==> src/rtl/mem_access_stage_pkg.sv <==
// Shared encodings for the load/store stage:
// access sizes, exception causes, FSM states.
package mem_access_stage_pkg;

  localparam logic [2:0] F3_B  = 3'b000;
  localparam logic [2:0] F3_H  = 3'b001;
  localparam logic [2:0] F3_W  = 3'b010;
  localparam logic [2:0] F3_BU = 3'b100;
  localparam logic [2:0] F3_HU = 3'b101;

  typedef enum logic [1:0] {
    EXC_NONE     = 2'b00,
    EXC_MISALIGN = 2'b01,
    EXC_TIMEOUT  = 2'b10,
    EXC_ILLEGAL  = 2'b11
  } exc_cause_e;

  typedef enum logic [1:0] {
    S_IDLE     = 2'b00,
    S_REQ      = 2'b01,
    S_WAIT_RSP = 2'b10,
    S_RESP     = 2'b11
  } state_e;

  function automatic logic f3_legal(input logic [2:0] f3);
    return f3 inside {F3_B, F3_H, F3_W, F3_BU, F3_HU};
  endfunction

endpackage

==> src/rtl/mem_access_stage_if.sv <==
// Data-memory req/gnt/rvalid port.
// master = load/store stage, slave = memory.
interface mem_access_stage_if;
  logic        dmem_req;
  logic        dmem_we;
  logic [31:0] dmem_addr;
  logic [3:0]  dmem_be;
  logic [31:0] dmem_wdata;
  logic        dmem_gnt;
  logic        dmem_rvalid;
  logic [31:0] dmem_rdata;

  modport master (
    output dmem_req, dmem_we, dmem_addr,
    output dmem_be, dmem_wdata,
    input  dmem_gnt, dmem_rvalid, dmem_rdata
  );

  modport slave (
    input  dmem_req, dmem_we, dmem_addr,
    input  dmem_be, dmem_wdata,
    output dmem_gnt, dmem_rvalid, dmem_rdata
  );
endinterface

==> src/rtl/mem_access_stage_align.sv <==
// Byte-lane logic: store enables/data, load
// lane extraction and extension, access checks.
module mem_access_stage_align
  import mem_access_stage_pkg::*;
(
  input  logic [1:0]  i_st_off,
  input  logic [2:0]  i_st_f3,
  input  logic        i_rd,
  input  logic        i_wr,
  input  logic [31:0] i_sd,
  output logic [3:0]  o_be,
  output logic [31:0] o_wdata,
  output logic        o_misaligned,
  output logic        o_illegal,
  input  logic [1:0]  i_ld_off,
  input  logic [2:0]  i_ld_f3,
  input  logic [31:0] i_rdata,
  output logic [31:0] o_ld_data
);

  logic        w_st_b;
  logic        w_st_h;
  logic        w_st_w;
  logic [31:0] w_lane;

  assign w_st_b = (i_st_f3[1:0] == 2'b00);
  assign w_st_h = (i_st_f3[1:0] == 2'b01);
  assign w_st_w = (i_st_f3[1:0] == 2'b10);

  assign o_illegal = ~f3_legal(i_st_f3)
                   | (i_wr & i_st_f3[2])
                   | (i_rd & i_wr);

  assign o_misaligned = (w_st_h & i_st_off[0])
                      | (w_st_w & (i_st_off != 2'b00));

  // Store lane enables and replicated data
  always_comb begin
    o_be    = 4'b0000;
    o_wdata = 32'h0;
    unique case (1'b1)
      w_st_b: begin
        o_be    = 4'b0001 << i_st_off;
        o_wdata = {4{i_sd[7:0]}};
      end
      w_st_h: begin
        o_be    = 4'b0011 << i_st_off;
        o_wdata = {2{i_sd[15:0]}};
      end
      w_st_w: begin
        o_be    = 4'b1111;
        o_wdata = i_sd;
      end
      default: begin
        o_be    = 4'b0000;
        o_wdata = 32'h0;
      end
    endcase
  end

  assign w_lane = i_rdata >> {i_ld_off, 3'b000};

  // Load lane extension by size/signedness
  always_comb begin
    o_ld_data = i_rdata;
    unique case (i_ld_f3[1:0])
      2'b00: o_ld_data = i_ld_f3[2]
        ? {24'h0, w_lane[7:0]}
        : {{24{w_lane[7]}}, w_lane[7:0]};
      2'b01: o_ld_data = i_ld_f3[2]
        ? {16'h0, w_lane[15:0]}
        : {{16{w_lane[15]}}, w_lane[15:0]};
      default: o_ld_data = i_rdata;
    endcase
  end

endmodule

==> src/rtl/mem_access_stage.sv <==
// Load/store stage: drives the data-memory port
// and emits one registered writeback beat per op.
module mem_access_stage
  import mem_access_stage_pkg::*;
#(
  parameter int unsigned TIMEOUT_CYCLES = 255
) (
  input  logic                clk,
  input  logic                rst,
  input  logic                in_valid,
  output logic                in_ready,
  input  logic [31:0]         alu_result,
  input  logic [31:0]         store_data,
  input  logic                mem_read,
  input  logic                mem_write,
  input  logic [2:0]          funct3,
  input  logic [4:0]          rd_in,
  input  logic                reg_write_in,
  mem_access_stage_if.master  dmem,
  output logic                wb_valid,
  output logic                wb_reg_write,
  output logic [4:0]          wb_rd,
  output logic [31:0]         wb_data,
  output logic                exc_valid,
  output logic [1:0]          exc_cause
);

  localparam logic [31:0] LP_LAST =
    32'(TIMEOUT_CYCLES - 1);

  state_e      r_state;
  logic        r_req;
  logic        r_we;
  logic [31:0] r_addr;
  logic [3:0]  r_be;
  logic [31:0] r_wdata;
  logic [1:0]  r_off;
  logic [2:0]  r_f3;
  logic [4:0]  r_rd;
  logic        r_rw;
  logic        r_store;
  logic [31:0] r_timer;
  logic [31:0] r_ld;
  logic        r_exc;
  exc_cause_e  r_cause;
  logic        r_wb_valid;
  logic        r_wb_rw;
  logic [4:0]  r_wb_rd;
  logic [31:0] r_wb_data;
  logic        r_exc_valid;
  exc_cause_e  r_exc_cause;

  logic [3:0]  w_be;
  logic [31:0] w_wdata;
  logic        w_mis;
  logic        w_ill;
  logic [31:0] w_ld;
  logic        w_mem;
  logic        w_op_pass;
  logic        w_op_ill;
  logic        w_op_mis;
  logic        w_tmo;

  mem_access_stage_align u_align (
    .i_st_off     (alu_result[1:0]),
    .i_st_f3      (funct3),
    .i_rd         (mem_read),
    .i_wr         (mem_write),
    .i_sd         (store_data),
    .o_be         (w_be),
    .o_wdata      (w_wdata),
    .o_misaligned (w_mis),
    .o_illegal    (w_ill),
    .i_ld_off     (r_off),
    .i_ld_f3      (r_f3),
    .i_rdata      (dmem.dmem_rdata),
    .o_ld_data    (w_ld)
  );

  assign in_ready  = (r_state == S_IDLE);
  assign w_mem     = mem_read | mem_write;
  assign w_op_pass = ~w_mem;
  assign w_op_ill  = w_mem & w_ill;
  assign w_op_mis  = w_mem & ~w_ill & w_mis;
  assign w_tmo     = (TIMEOUT_CYCLES != 0)
                   && (r_timer == LP_LAST);

  assign dmem.dmem_req   = r_req;
  assign dmem.dmem_we    = r_we;
  assign dmem.dmem_addr  = r_addr;
  assign dmem.dmem_be    = r_be;
  assign dmem.dmem_wdata = r_wdata;

  assign wb_valid     = r_wb_valid;
  assign wb_reg_write = r_wb_rw;
  assign wb_rd        = r_wb_rd;
  assign wb_data      = r_wb_data;
  assign exc_valid    = r_exc_valid;
  assign exc_cause    = r_exc_cause;

  // Op capture, bus FSM, timeout and writeback beat
  always_ff @(posedge clk or posedge rst) begin
    if (rst) begin
      r_state     <= S_IDLE;
      r_req       <= 1'b0;
      r_we        <= 1'b0;
      r_addr      <= 32'h0;
      r_be        <= 4'h0;
      r_wdata     <= 32'h0;
      r_off       <= 2'b00;
      r_f3        <= 3'b000;
      r_rd        <= 5'd0;
      r_rw        <= 1'b0;
      r_store     <= 1'b0;
      r_timer     <= 32'h0;
      r_ld        <= 32'h0;
      r_exc       <= 1'b0;
      r_cause     <= EXC_NONE;
      r_wb_valid  <= 1'b0;
      r_wb_rw     <= 1'b0;
      r_wb_rd     <= 5'd0;
      r_wb_data   <= 32'h0;
      r_exc_valid <= 1'b0;
      r_exc_cause <= EXC_NONE;
    end else begin
      r_wb_valid  <= 1'b0;
      r_wb_rw     <= 1'b0;
      r_wb_rd     <= 5'd0;
      r_wb_data   <= 32'h0;
      r_exc_valid <= 1'b0;
      r_exc_cause <= EXC_NONE;
      unique case (r_state)
        S_IDLE: if (in_valid) begin
          r_off   <= alu_result[1:0];
          r_f3    <= funct3;
          r_rd    <= rd_in;
          r_rw    <= reg_write_in;
          r_store <= mem_write;
          r_timer <= 32'h0;
          r_ld    <= 32'h0;
          r_exc   <= 1'b0;
          r_cause <= EXC_NONE;
          unique case (1'b1)
            w_op_pass: begin
              r_wb_valid <= 1'b1;
              r_wb_rw    <= reg_write_in;
              r_wb_rd    <= rd_in;
              r_wb_data  <= alu_result;
            end
            w_op_ill: begin
              r_wb_valid  <= 1'b1;
              r_exc_valid <= 1'b1;
              r_exc_cause <= EXC_ILLEGAL;
            end
            w_op_mis: begin
              r_wb_valid  <= 1'b1;
              r_exc_valid <= 1'b1;
              r_exc_cause <= EXC_MISALIGN;
            end
            default: begin
              r_state <= S_REQ;
              r_req   <= 1'b1;
              r_we    <= mem_write;
              r_addr  <= {alu_result[31:2], 2'b00};
              r_be    <= w_be;
              r_wdata <= mem_write ? w_wdata : 32'h0;
            end
          endcase
        end
        S_REQ: if (dmem.dmem_gnt) begin
          r_req   <= 1'b0;
          r_we    <= 1'b0;
          r_state <= r_store ? S_RESP : S_WAIT_RSP;
        end
        S_WAIT_RSP: begin
          if (dmem.dmem_rvalid) begin
            r_ld    <= w_ld;
            r_state <= S_RESP;
          end else if (w_tmo) begin
            r_exc   <= 1'b1;
            r_cause <= EXC_TIMEOUT;
            r_state <= S_RESP;
          end else begin
            r_timer <= r_timer + 32'd1;
          end
        end
        S_RESP: begin
          r_wb_valid  <= 1'b1;
          r_wb_rw     <= r_rw & ~r_exc & ~r_store;
          r_wb_rd     <= r_exc ? 5'd0 : r_rd;
          r_wb_data   <= (r_exc | r_store) ? 32'h0 : r_ld;
          r_exc_valid <= r_exc;
          r_exc_cause <= r_cause;
          r_state     <= S_IDLE;
        end
        default: r_state <= S_IDLE;
      endcase
    end
  end

endmodule

==> src/flat_wrapper.sv <==
// flat-port wrapper written by rule: the top's interface ports become plain ports
module mem_access_stage_flat import mem_access_stage_pkg::*;
#(
  parameter int unsigned TIMEOUT_CYCLES = 255
)
  (clk, rst, in_valid, in_ready, alu_result, store_data, mem_read, mem_write, funct3, rd_in, reg_write_in, wb_valid, wb_reg_write, wb_rd, wb_data, exc_valid, exc_cause, dmem_dmem_req, dmem_dmem_we, dmem_dmem_addr, dmem_dmem_be, dmem_dmem_wdata, dmem_dmem_gnt, dmem_dmem_rvalid, dmem_dmem_rdata);
  mem_access_stage_if dmem_i ();
  input  logic clk;
  input  logic rst;
  input  logic in_valid;
  output logic in_ready;
  input  logic [31:0] alu_result;
  input  logic [31:0] store_data;
  input  logic mem_read;
  input  logic mem_write;
  input  logic [2:0] funct3;
  input  logic [4:0] rd_in;
  input  logic reg_write_in;
  output logic wb_valid;
  output logic wb_reg_write;
  output logic [4:0] wb_rd;
  output logic [31:0] wb_data;
  output logic exc_valid;
  output logic [1:0] exc_cause;
  output wire logic [$bits(dmem_i.dmem_req)-1:0] dmem_dmem_req;
  output wire logic [$bits(dmem_i.dmem_we)-1:0] dmem_dmem_we;
  output wire logic [$bits(dmem_i.dmem_addr)-1:0] dmem_dmem_addr;
  output wire logic [$bits(dmem_i.dmem_be)-1:0] dmem_dmem_be;
  output wire logic [$bits(dmem_i.dmem_wdata)-1:0] dmem_dmem_wdata;
  input wire logic [$bits(dmem_i.dmem_gnt)-1:0] dmem_dmem_gnt;
  input wire logic [$bits(dmem_i.dmem_rvalid)-1:0] dmem_dmem_rvalid;
  input wire logic [$bits(dmem_i.dmem_rdata)-1:0] dmem_dmem_rdata;
  assign dmem_dmem_req = dmem_i.dmem_req;
  assign dmem_dmem_we = dmem_i.dmem_we;
  assign dmem_dmem_addr = dmem_i.dmem_addr;
  assign dmem_dmem_be = dmem_i.dmem_be;
  assign dmem_dmem_wdata = dmem_i.dmem_wdata;
  assign dmem_i.dmem_gnt = dmem_dmem_gnt;
  assign dmem_i.dmem_rvalid = dmem_dmem_rvalid;
  assign dmem_i.dmem_rdata = dmem_dmem_rdata;
  mem_access_stage #(.TIMEOUT_CYCLES(TIMEOUT_CYCLES)) u_core (.clk(clk), .rst(rst), .in_valid(in_valid), .in_ready(in_ready), .alu_result(alu_result), .store_data(store_data), .mem_read(mem_read), .mem_write(mem_write), .funct3(funct3), .rd_in(rd_in), .reg_write_in(reg_write_in), .dmem(dmem_i), .wb_valid(wb_valid), .wb_reg_write(wb_reg_write), .wb_rd(wb_rd), .wb_data(wb_data), .exc_valid(exc_valid), .exc_cause(exc_cause));
endmodule
==> config.mk <==
export PLATFORM = asap7
export DESIGN_NAME = mem_access_stage_flat
export DESIGN_NICKNAME = d
export VERILOG_FILES = /design/src/rtl/mem_access_stage_pkg.sv /design/src/rtl/mem_access_stage_if.sv /design/src/rtl/mem_access_stage_align.sv /design/src/rtl/mem_access_stage.sv /design/src/flat_wrapper.sv
export SDC_FILE = /design/constraint.sdc
export NUM_CORES = 1
export LEC_CHECK = 0
export BUFFER_PORTS_ARGS = -buffer_cell BUFx2_ASAP7_75t_R
export CAP_MARGIN = 15
export CORE_UTILIZATION = 35
export CORNER = TC
export DETAILED_ROUTE_END_ITERATION = 7
export SLEW_MARGIN = 0
export SYNTH_ARGS = -nofsm -noshare
export SYNTH_HDL_FRONTEND = slang
export SYNTH_HIERARCHICAL = 1
export SYNTH_MINIMUM_KEEP_SIZE = 0
export SYNTH_SLANG_ARGS = --single-unit
==> constraint.sdc <==
# times in ps, capacitances in fF
create_clock -name clk -period 553 [get_ports clk]
set_input_delay 82.95 -clock clk [delete_from_list [all_inputs] [get_ports clk]]
set_output_delay 82.95 -clock clk [all_outputs]
set_load 0.5 [all_outputs]
* After elaboration in Yosys (flattened, before gate mapping)
Index checks and enable logic that the tools add are counted.
** Word-level totals
- Latch bits :: 0
- Output and inout bits :: 113
- Memories :: 0
- Bits in registers :: 191
- ROM bits :: 0
- RAM bits :: 0
** Cells by class
- Reductions and logical operators :: 17
- Shift-type cells :: 3
- Bitwise logic cells :: 20
- Muxes and demuxes :: 54
- Eq/ne operators :: 19
- $mul :: 0
- $lt $le $gt $ge :: 0
- Div/mod/pow operators :: 0
- Add/subtract/negate cells :: 1
** Operators by type and width (number)
- $mux W32 :: 10
- $pmux W32 S2 :: 4
- $pmux W32 S3 :: 1
- $add A32 B1 Y32 const B :: 1
- $eq A32 B8 Y1 const B :: 1
- $shr A32 B5 Y16 :: 1
- $mux W2 :: 9
- $reduce_and A4 Y1 :: 4
- $mux W1 :: 15
- $mux W5 :: 3
- $ne A2 B2 Y1 const B :: 6
- $pmux W1 S2 :: 6
- $pmux W2 S2 :: 3
- $pmux W4 S3 :: 1
- $pmux W5 S2 :: 1
- $and A1 B1 Y1 :: 9
- $pmux W2 S4 :: 1
- $eq A2 B1 Y1 const B :: 3
- $eq A2 B2 Y1 const B :: 3
- $eq A3 B3 Y1 const B :: 2
- $logic_not A2 Y1 :: 3
- $not A1 Y1 :: 6
- $reduce_and A3 Y1 :: 2
- $reduce_bool A2 Y1 :: 3
- 12 further kinds :: 16

* Logic depth before layout (Yosys ltp)
Gate-level depths: netlist of the first run.
- Depth in word-level cells :: 12
- Depth in mapped cells :: 10
- Gate-level depth less buffers :: 8

* Hierarchy
Netlist of the first run, hierarchy kept.
** Modules (own cells, without submodules)
- mem_access_stage :: area an instance 127.910 um^2, times used 1, cells an instance 889
- mem_access_stage_align :: area an instance 20.412 um^2, times used 1, cells an instance 202

* Worst setup path before layout of the first run
OpenSTA, ideal clock, no wires.
- Kind :: input to register
- From :: input funct3[0]
- To :: register u_core.r_req (netlist: u_core/dmem.dmem_req)
- Buffers on the path :: 3
- Slack :: 187.6 ps
- Stages on the path :: 10
- Arrival time :: 346.5 ps
- Data required time :: 534.2 ps
- Path through :: INVx1 -> AND2x2 -> BUFx2 -> AO22x1 -> NOR2x1 -> AND3x1 -> BUFx2 -> BUFx2 -> AO21x1 -> OA21x2
** On the way
- Elaborated cells on any way between the ends :: 21
** RTL lines
- from (decl) :: RTL line flat_wrapper.sv:16 : input logic [2:0] funct3;
- $eq A2 B1 Y1 or $eq A2 B2 Y1 (tied branches) :: RTL line mem_access_stage_align.sv:27, mem_access_stage_align.sv:28
- $and A1 B1 Y1 (on tied branches) :: RTL line mem_access_stage_align.sv:34, mem_access_stage_align.sv:35
- $or A1 B1 Y1 (*) :: RTL line mem_access_stage_align.sv:35 : | (w_st_w & (i_st_off != 2'b00));
- via u_core.w_mis :: RTL line mem_access_stage.sv:55 : logic w_mis;
- $and A1 B1 Y1 (*) :: RTL line mem_access_stage.sv:84 : assign w_op_mis = w_mem & ~w_ill & w_mis;
- $reduce_or A3 Y1 (no line) (*)
- $ne A2 B2 Y1 (no line) (*)
- $reduce_and A4 Y1 (no line) (*)
- to (signal assigned) :: RTL line mem_access_stage.sv:105 : r_req <= 1'b0;
- to (signal assigned) :: RTL line mem_access_stage.sv:162 : r_req <= 1'b1;
- to (signal assigned) :: RTL line mem_access_stage.sv:171 : r_req <= 1'b0;
- to (decl) :: RTL line mem_access_stage.sv:32 : logic r_req;
The timed path passes the listed nets; every way through them passes the cells marked *.
A chain may end at the register's enable or synchronous reset.

* Worst setup path after layout of the first run
- From :: register u_core.r_timer[0]
- To :: register u_core.r_timer[21]
** On the way
- Longest elaborated chain between the ends :: 4
- Elaborated cells on any way between the ends :: 7
** Ends and longest elaborated chain
- from (decl) :: RTL line mem_access_stage.sv:42 : logic [31:0] r_timer;
- from (signal assigned) :: RTL line mem_access_stage.sv:184 : r_timer <= r_timer + 32'd1;
- $add A32 B1 Y32 :: RTL line mem_access_stage.sv:184
- $mux W32 :: RTL line mem_access_stage.sv:179 : end else if (w_tmo) begin
- $mux W32 :: RTL line mem_access_stage.sv:176 : if (dmem.dmem_rvalid) begin
- $pmux W32 S2 :: RTL line mem_access_stage.sv:132 : unique case (r_state)
Several ways; a longest one is shown, not always the timed one. The select of a mux whose other input is x is not followed.

==> results.cfg, run 1 <==
[final_layout]
final_common_cell = BUFx2
diodes = 0
fillers = 2197
areaGrowthSynthToFinish_pct = 20.8
final_cell_mix = 222 x BUFx2, 189 x INVx1, 189 x DFFASRHQNx1, 189 x TIEHIx1, 183 x AO21x1
finalNonFillerCells = 1620
drive_gt1_frac = 0.310
fin_nets = 1569

[drt]
wl_per_cell_um = 2.44
num_vias = 11700
routed_wl_um = 3950
drtPass1Iterations = 4
drt-vias-per-instance = 7.25
drt_iter0_markers = 369
drc_errors = 0
drtAntennaViolNets = 0

[job]
max_cap_violations = 0

[floorplanning]
fp.dieH_um = 22.6
start_util = 0.357
chipWidth_um = 22.6
core-area_sq_um = 416
rows = 75
dieArea_sq_um = 510
num_io_pins = 225

[worst_setup_path]
worstSetupEndpointType = flip-flop
arrival_ps = 495
crit_fanout = 13
required_ps = 624
start_kind = flip-flop
crit_type = flip-flop to flip-flop

[synth]
synthXorXnorAreaFrac = 0
syn_area_sq_um = 148
synthAdderAreaFrac = 0
synth_compound_area_frac = 0.274
synth_cells = 1091
synthFlopType = DFFASRHQNx1
synthTopCellsByArea = DFFASRHQNx1 48%, AO21x1 11%, INVx1 5.6%
synth.avg_cell_area_sq_um = 0.136
synth_top_area_cell = DFFASRHQNx1
seq_area_frac_synth = 0.483
synth-simple-area-share = 0.145
ys_warn_count = 34
synth_top_area_frac = 0.483
synth.ff_latch_count = 189
synth_comb_area_leader = compound AO/OA/AOI/OAI gates
ys_types = 32
synthArstFlopShare = 1.00

[clock_tree]
clk_pin_slew_ps = 19
clockBufferDepth = 2
ctsRootBufferMaster = BUFx4
cts_resized = 0
insertion_delay_ps = 91
numCtsBuffers = 17
h-tree-depth = 4
cts_tree = built
cts.sink_count = 189
cts_setup_buffers = 0
ctsHoldBuffers = 0

[place]
gp_congestion = 0.593
dp_hpwl_um = 2890
place_ws_ps = 76.9
dp_cells = 1588
io_buffers = 222

[grt]
gr-total-overflow = 0
grt_start_max_net_pins = 95
grt_use_total = 0.0925
grt_pass1_wl_um = 5920
grt_pass1_vias = 10800

[timing]
post-route-period-util = 0.768
setup_violations = 0
skew_ps = 7.36
fmax_mhz = 2360
slew-limit-headroom = 0.0777
fin_crit_ps = 425
tns_ps = 0
worst_pin_slew_ps = 295
finalMaxSlewViolations = 0
fin_ws_ps = 128
rsz0062_at_grt = false
hold_ws_ps = 3.89
hold_viol = 0

[power_and_ir_drop]
power_frac_clock = 0.202
seqPwrFrac = 0.348
internal_power_mw = 1.03
p_per_area_nw_per_um2 = 9130
switching_share = 0.372
switchingPower_mw = 0.608
vdd_ir_drop_max_uv = 3030
p_leak_nw = 123
comb_power_share = 0.450

[min_path]
hp-class = primary input to async pin

[outcome]
outcome = finished clean
registers in the layout, indices dropped and copies added, names as in the netlist, 2 cells and up:
register,cells
u_core/exc_cause,2
u_core/dmem.dmem_addr,30
u_core/wb_data,32
u_core/r_off,2
u_core/wb_rd,5
u_core/r_ld,32
u_core/dmem.dmem_wdata,32
u_core/r_state,2
u_core/r_timer,32
u_core/r_rd,5
u_core/dmem.dmem_be,4
u_core/r_f3,3
kinds of logic (layout without fill, tap and decap cells):
kind of cell	Yosys count	count (layout)
AOI/OAI and AO/OA	391	391
other	2	191
and+or+nand+nor	238	238
buffers and inverters	271	461
DFF	189	189
worst max-delay path, stage by stage (launching register included):
cell,delay (ps)
DFFASRHQNx1,92
OR5x1,74
OR4x1,82
OR3x1,56
OR2x2,34
OR5x1,49
AOI22x1,17
worst paths after layout:
kind	from	to	slack, ps	cells after the start
min in group clk	rd_in[1]	u_core/wb_rd[1]	11	2
max reg2reg	u_core/r_timer[0]	u_core/r_timer[21]	128	6
max	u_core/r_timer[0]	u_core/r_timer[21]	128	6
min	rst	u_core/dmem.dmem_wdata[25]	4	2
min reg2reg	u_core/r_ld[7]	u_core/wb_data[7]	63	2
max in group asynchronous	rst	u_core/r_ld[0]	361	3
power groups by stage:
stage               clock, mW  combinational, mW  sequential [mW]
floorplan                   0              0.588            0.565
global placement            0              0.733            0.578
detailed placement          0              0.737            0.579
CTS                     0.334              0.739            0.570
global route            0.346              0.777            0.577
finish                  0.330              0.736            0.569
through the flow:
stage | util | total power, mW | area, sq um
floorplan | - | 1.15 | 157
global placement | 0.415 | 1.31 | 173
detailed placement | 0.415 | 1.32 | 173
CTS | 0.431 | 1.64 | 179
global route | 0.431 | 1.70 | 179
finish | 0.431 | 1.64 | 179
cells in the mapped netlist (10+ instances only):
| cell | n |
|---|---|
| OA21x2 | 73 |
| DFFASRHQNx1 | 189 |
| AO21x1 | 183 |
| AO22x1 | 30 |
| OAI21x1 | 15 |
| OR3x1 | 16 |
| NOR2x1 | 22 |
| AND3x1 | 76 |
| AND4x1 | 10 |
| NAND2x1 | 12 |
| AND2x2 | 51 |
| OR4x1 | 13 |
| AO32x1 | 41 |
| BUFx2 | 74 |
| OA211x2 | 18 |
| AO22x2 | 10 |
| INVx1 | 190 |
| OR2x2 | 30 |
area by class of cell:
class | count | area (sq um) | area share
flip-flops and latches | 189 | 71.6 | 0.400
multi-input cells | 629 | 62.0 | 0.346
repair buffers | 238 | 17.7 | 0.0988
inverters | 191 | 8.43 | 0.0470
tie cells | 191 | 8.35 | 0.0466
well taps | 150 | 4.37 | 0.0244
clock buffers | 19 | 3.75 | 0.0209
clock inverters | 13 | 2.87 | 0.0160
metal layers:
metal	wire length (um)	GRT usage
M3	1890	0.182
M6	0	0
M2	1430	0.209
M7	0	0
M5	259	0.0409
M4	364	0.0238
Power figures use the tool's default switching activity.
==> run 2, diff against run 1 <==
- clock period: 553 -> 390 ps (I/O delays scaled with it)
==> results.cfg, run 2 (synthesized netlist as in run 1, its figures left out) <==
[clock_tree]
cts_resized = 0
clockBufferDepth = 2
ctsRootBufferMaster = BUFx4
cts_tree = built
cts.sink_count = 189
h-tree-depth = 4
clk_pin_slew_ps = 19
insertion_delay_ps = 93
numCtsBuffers = 17

[floorplanning]
fp.dieH_um = 22.6
num_io_pins = 225
chipWidth_um = 22.6
dieArea_sq_um = 510
core-area_sq_um = 416
rows = 75
start_util = 0.357

[timing]
tns_ps = 0
skew_ps = 5.98
post-route-period-util = 0.936
hold_ws_ps = 9.58
finalMaxSlewViolations = 0
worst_pin_slew_ps = 144
rsz0062_at_grt = false
hold_viol = 0
fin_ws_ps = 25.1
fmax_mhz = 2740
fin_crit_ps = 365
slew-limit-headroom = 0.550
setup_violations = 0

[drt]
wl_per_cell_um = 2.35
wl_m2_um = 1490
num_vias = 12000
routed_wl_um = 4060
top_layer_used = M5
drt_iter0_markers = 303
drt-vias-per-instance = 6.94
wl_m4_um = 333
wl_m3_um = 2030
drc_errors = 0
drtAntennaViolNets = 0
drtPass1Iterations = 4

[worst_setup_path]
crit_type = flip-flop to output port
cpPeakStageDelay_ps = 61
crit_family = buffers and inverters
start_kind = flip-flop
cp_common_cell = BUFx3
path_depth = 4
crit_chain = BUFx3 > AND2x2 > BUFx3 > BUFx2
required_ps = 332
worst_r2r_path_depth = 7
cp_num_buf_inv = 3
crit_fanout = 33
crit_slowest_cell = DFFASRHQNx1
worstSetupEndpointType = output port
arrival_ps = 306

[final_layout]
diodes = 0
areaGrowthSynthToFinish_pct = 25.8
drive_gt1_frac = 0.357
fillers = 2139
final_cell_mix = 300 x BUFx2, 189 x INVx1, 189 x DFFASRHQNx1, 189 x TIEHIx1, 183 x AO21x1
fin_nets = 1676
finish.instance_area_sq_um = 187
final_common_cell = BUFx2

[power_and_ir_drop]
seqPwrFrac = 0.338
vdd_ir_drop_max_uv = 5790
switching_share = 0.372
internal_power_mw = 1.48
power_frac_clock = 0.195
p_per_area_nw_per_um2 = 12600
comb_power_share = 0.467
p_leak_nw = 132
switchingPower_mw = 0.877

[grt]
grt_use_total = 0.0961
gr-total-overflow = 0
grt_pass1_wl_um = 6050
grt_start_max_net_pins = 55
grt_pass1_vias = 10800

[min_path]
hold_depth = 3
hp-class = primary input to flip-flop

[place]
placed_cell_area_sq_um = 175
place_ws_ps = 28.3
gp_congestion = 0.589
dp_hpwl_um = 3000
io_buffers = 222

[job]
max_cap_violations = 0

[outcome]
outcome = finished clean
## run 2: cell count changes in the layout (fill, tap and decap cells not counted), sizes merged
cell / previous run / this run
BUF: 257 / 363
CKINVDC: 7 / 3
INV: 197 / 202
## run 2: routing by layer
metal	up-vias	global-route usage
M1	4482	-
M2	6580	0.212
M3	723	0.195
M4	195	0.0318
M5	0	0.0328
M6	0	0
M7	-	0
## run 2: path summary, 6_finish.rpt
kind	endpoint	start	slack, ps
min	u_core/dmem.dmem_addr[6]	alu_result[6]	10
max	in_ready	u_core/r_state[0]	25
min reg2reg	u_core/wb_data[20]	u_core/r_ld[20]	63
max in group asynchronous	u_core/r_ld[2]	rst	239
min in group asynchronous	u_core/dmem.dmem_wdata[24]	rst	15
max reg2reg	u_core/r_timer[13]	u_core/r_timer[5]	39
## run 2: what timing repair did
item | in CTS | in global routing
hold buffers | 49 | 29
setup endpoints to repair | 0 | 1
setup buffers | 0 | 3
endpoints found under the hold margin | 122 | 44
## run 2: power by group through the flow
stage | Sequential (mW) | Combinational, mW | Clock [mW]
2_1_floorplan | 0.801 | 0.834 | 0
3_3_place_gp | 0.810 | 1.08 | 0
3_5_place_dp | 0.812 | 1.08 | 0
4_1_cts | 0.799 | 1.09 | 0.465
5_1_grt | 0.805 | 1.16 | 0.483
6_report | 0.797 | 1.10 | 0.458
## run 2: per-stage QoR
stage | total power, mW | std cells | util
4_1_cts | 2.36 | 1695 | 0.443
6_report | 2.36 | 1727 | 0.449
2_1_floorplan | 1.64 | 1280 | -
5_1_grt | 2.45 | 1727 | 0.449
3_3_place_gp | 1.89 | 1614 | 0.421
3_5_place_dp | 1.89 | 1614 | 0.421
## run 2: final cells by class
class | instances | area, sq um | area share
flip-flops and latches | 189 | 71.6 | 0.384
tie cells | 191 | 8.35 | 0.0448
clock inverters | 14 | 2.16 | 0.0116
multi-input cells | 629 | 62.0 | 0.332
well taps | 150 | 4.37 | 0.0234
repair buffers | 345 | 26.0 | 0.140
clock buffers | 18 | 3.54 | 0.0190
inverters | 191 | 8.43 | 0.0452
## run 2: tightest hold or removal path, stage by stage
cell,delay (ps)
BUFx2,15
BUFx2,20
OA21x2,24
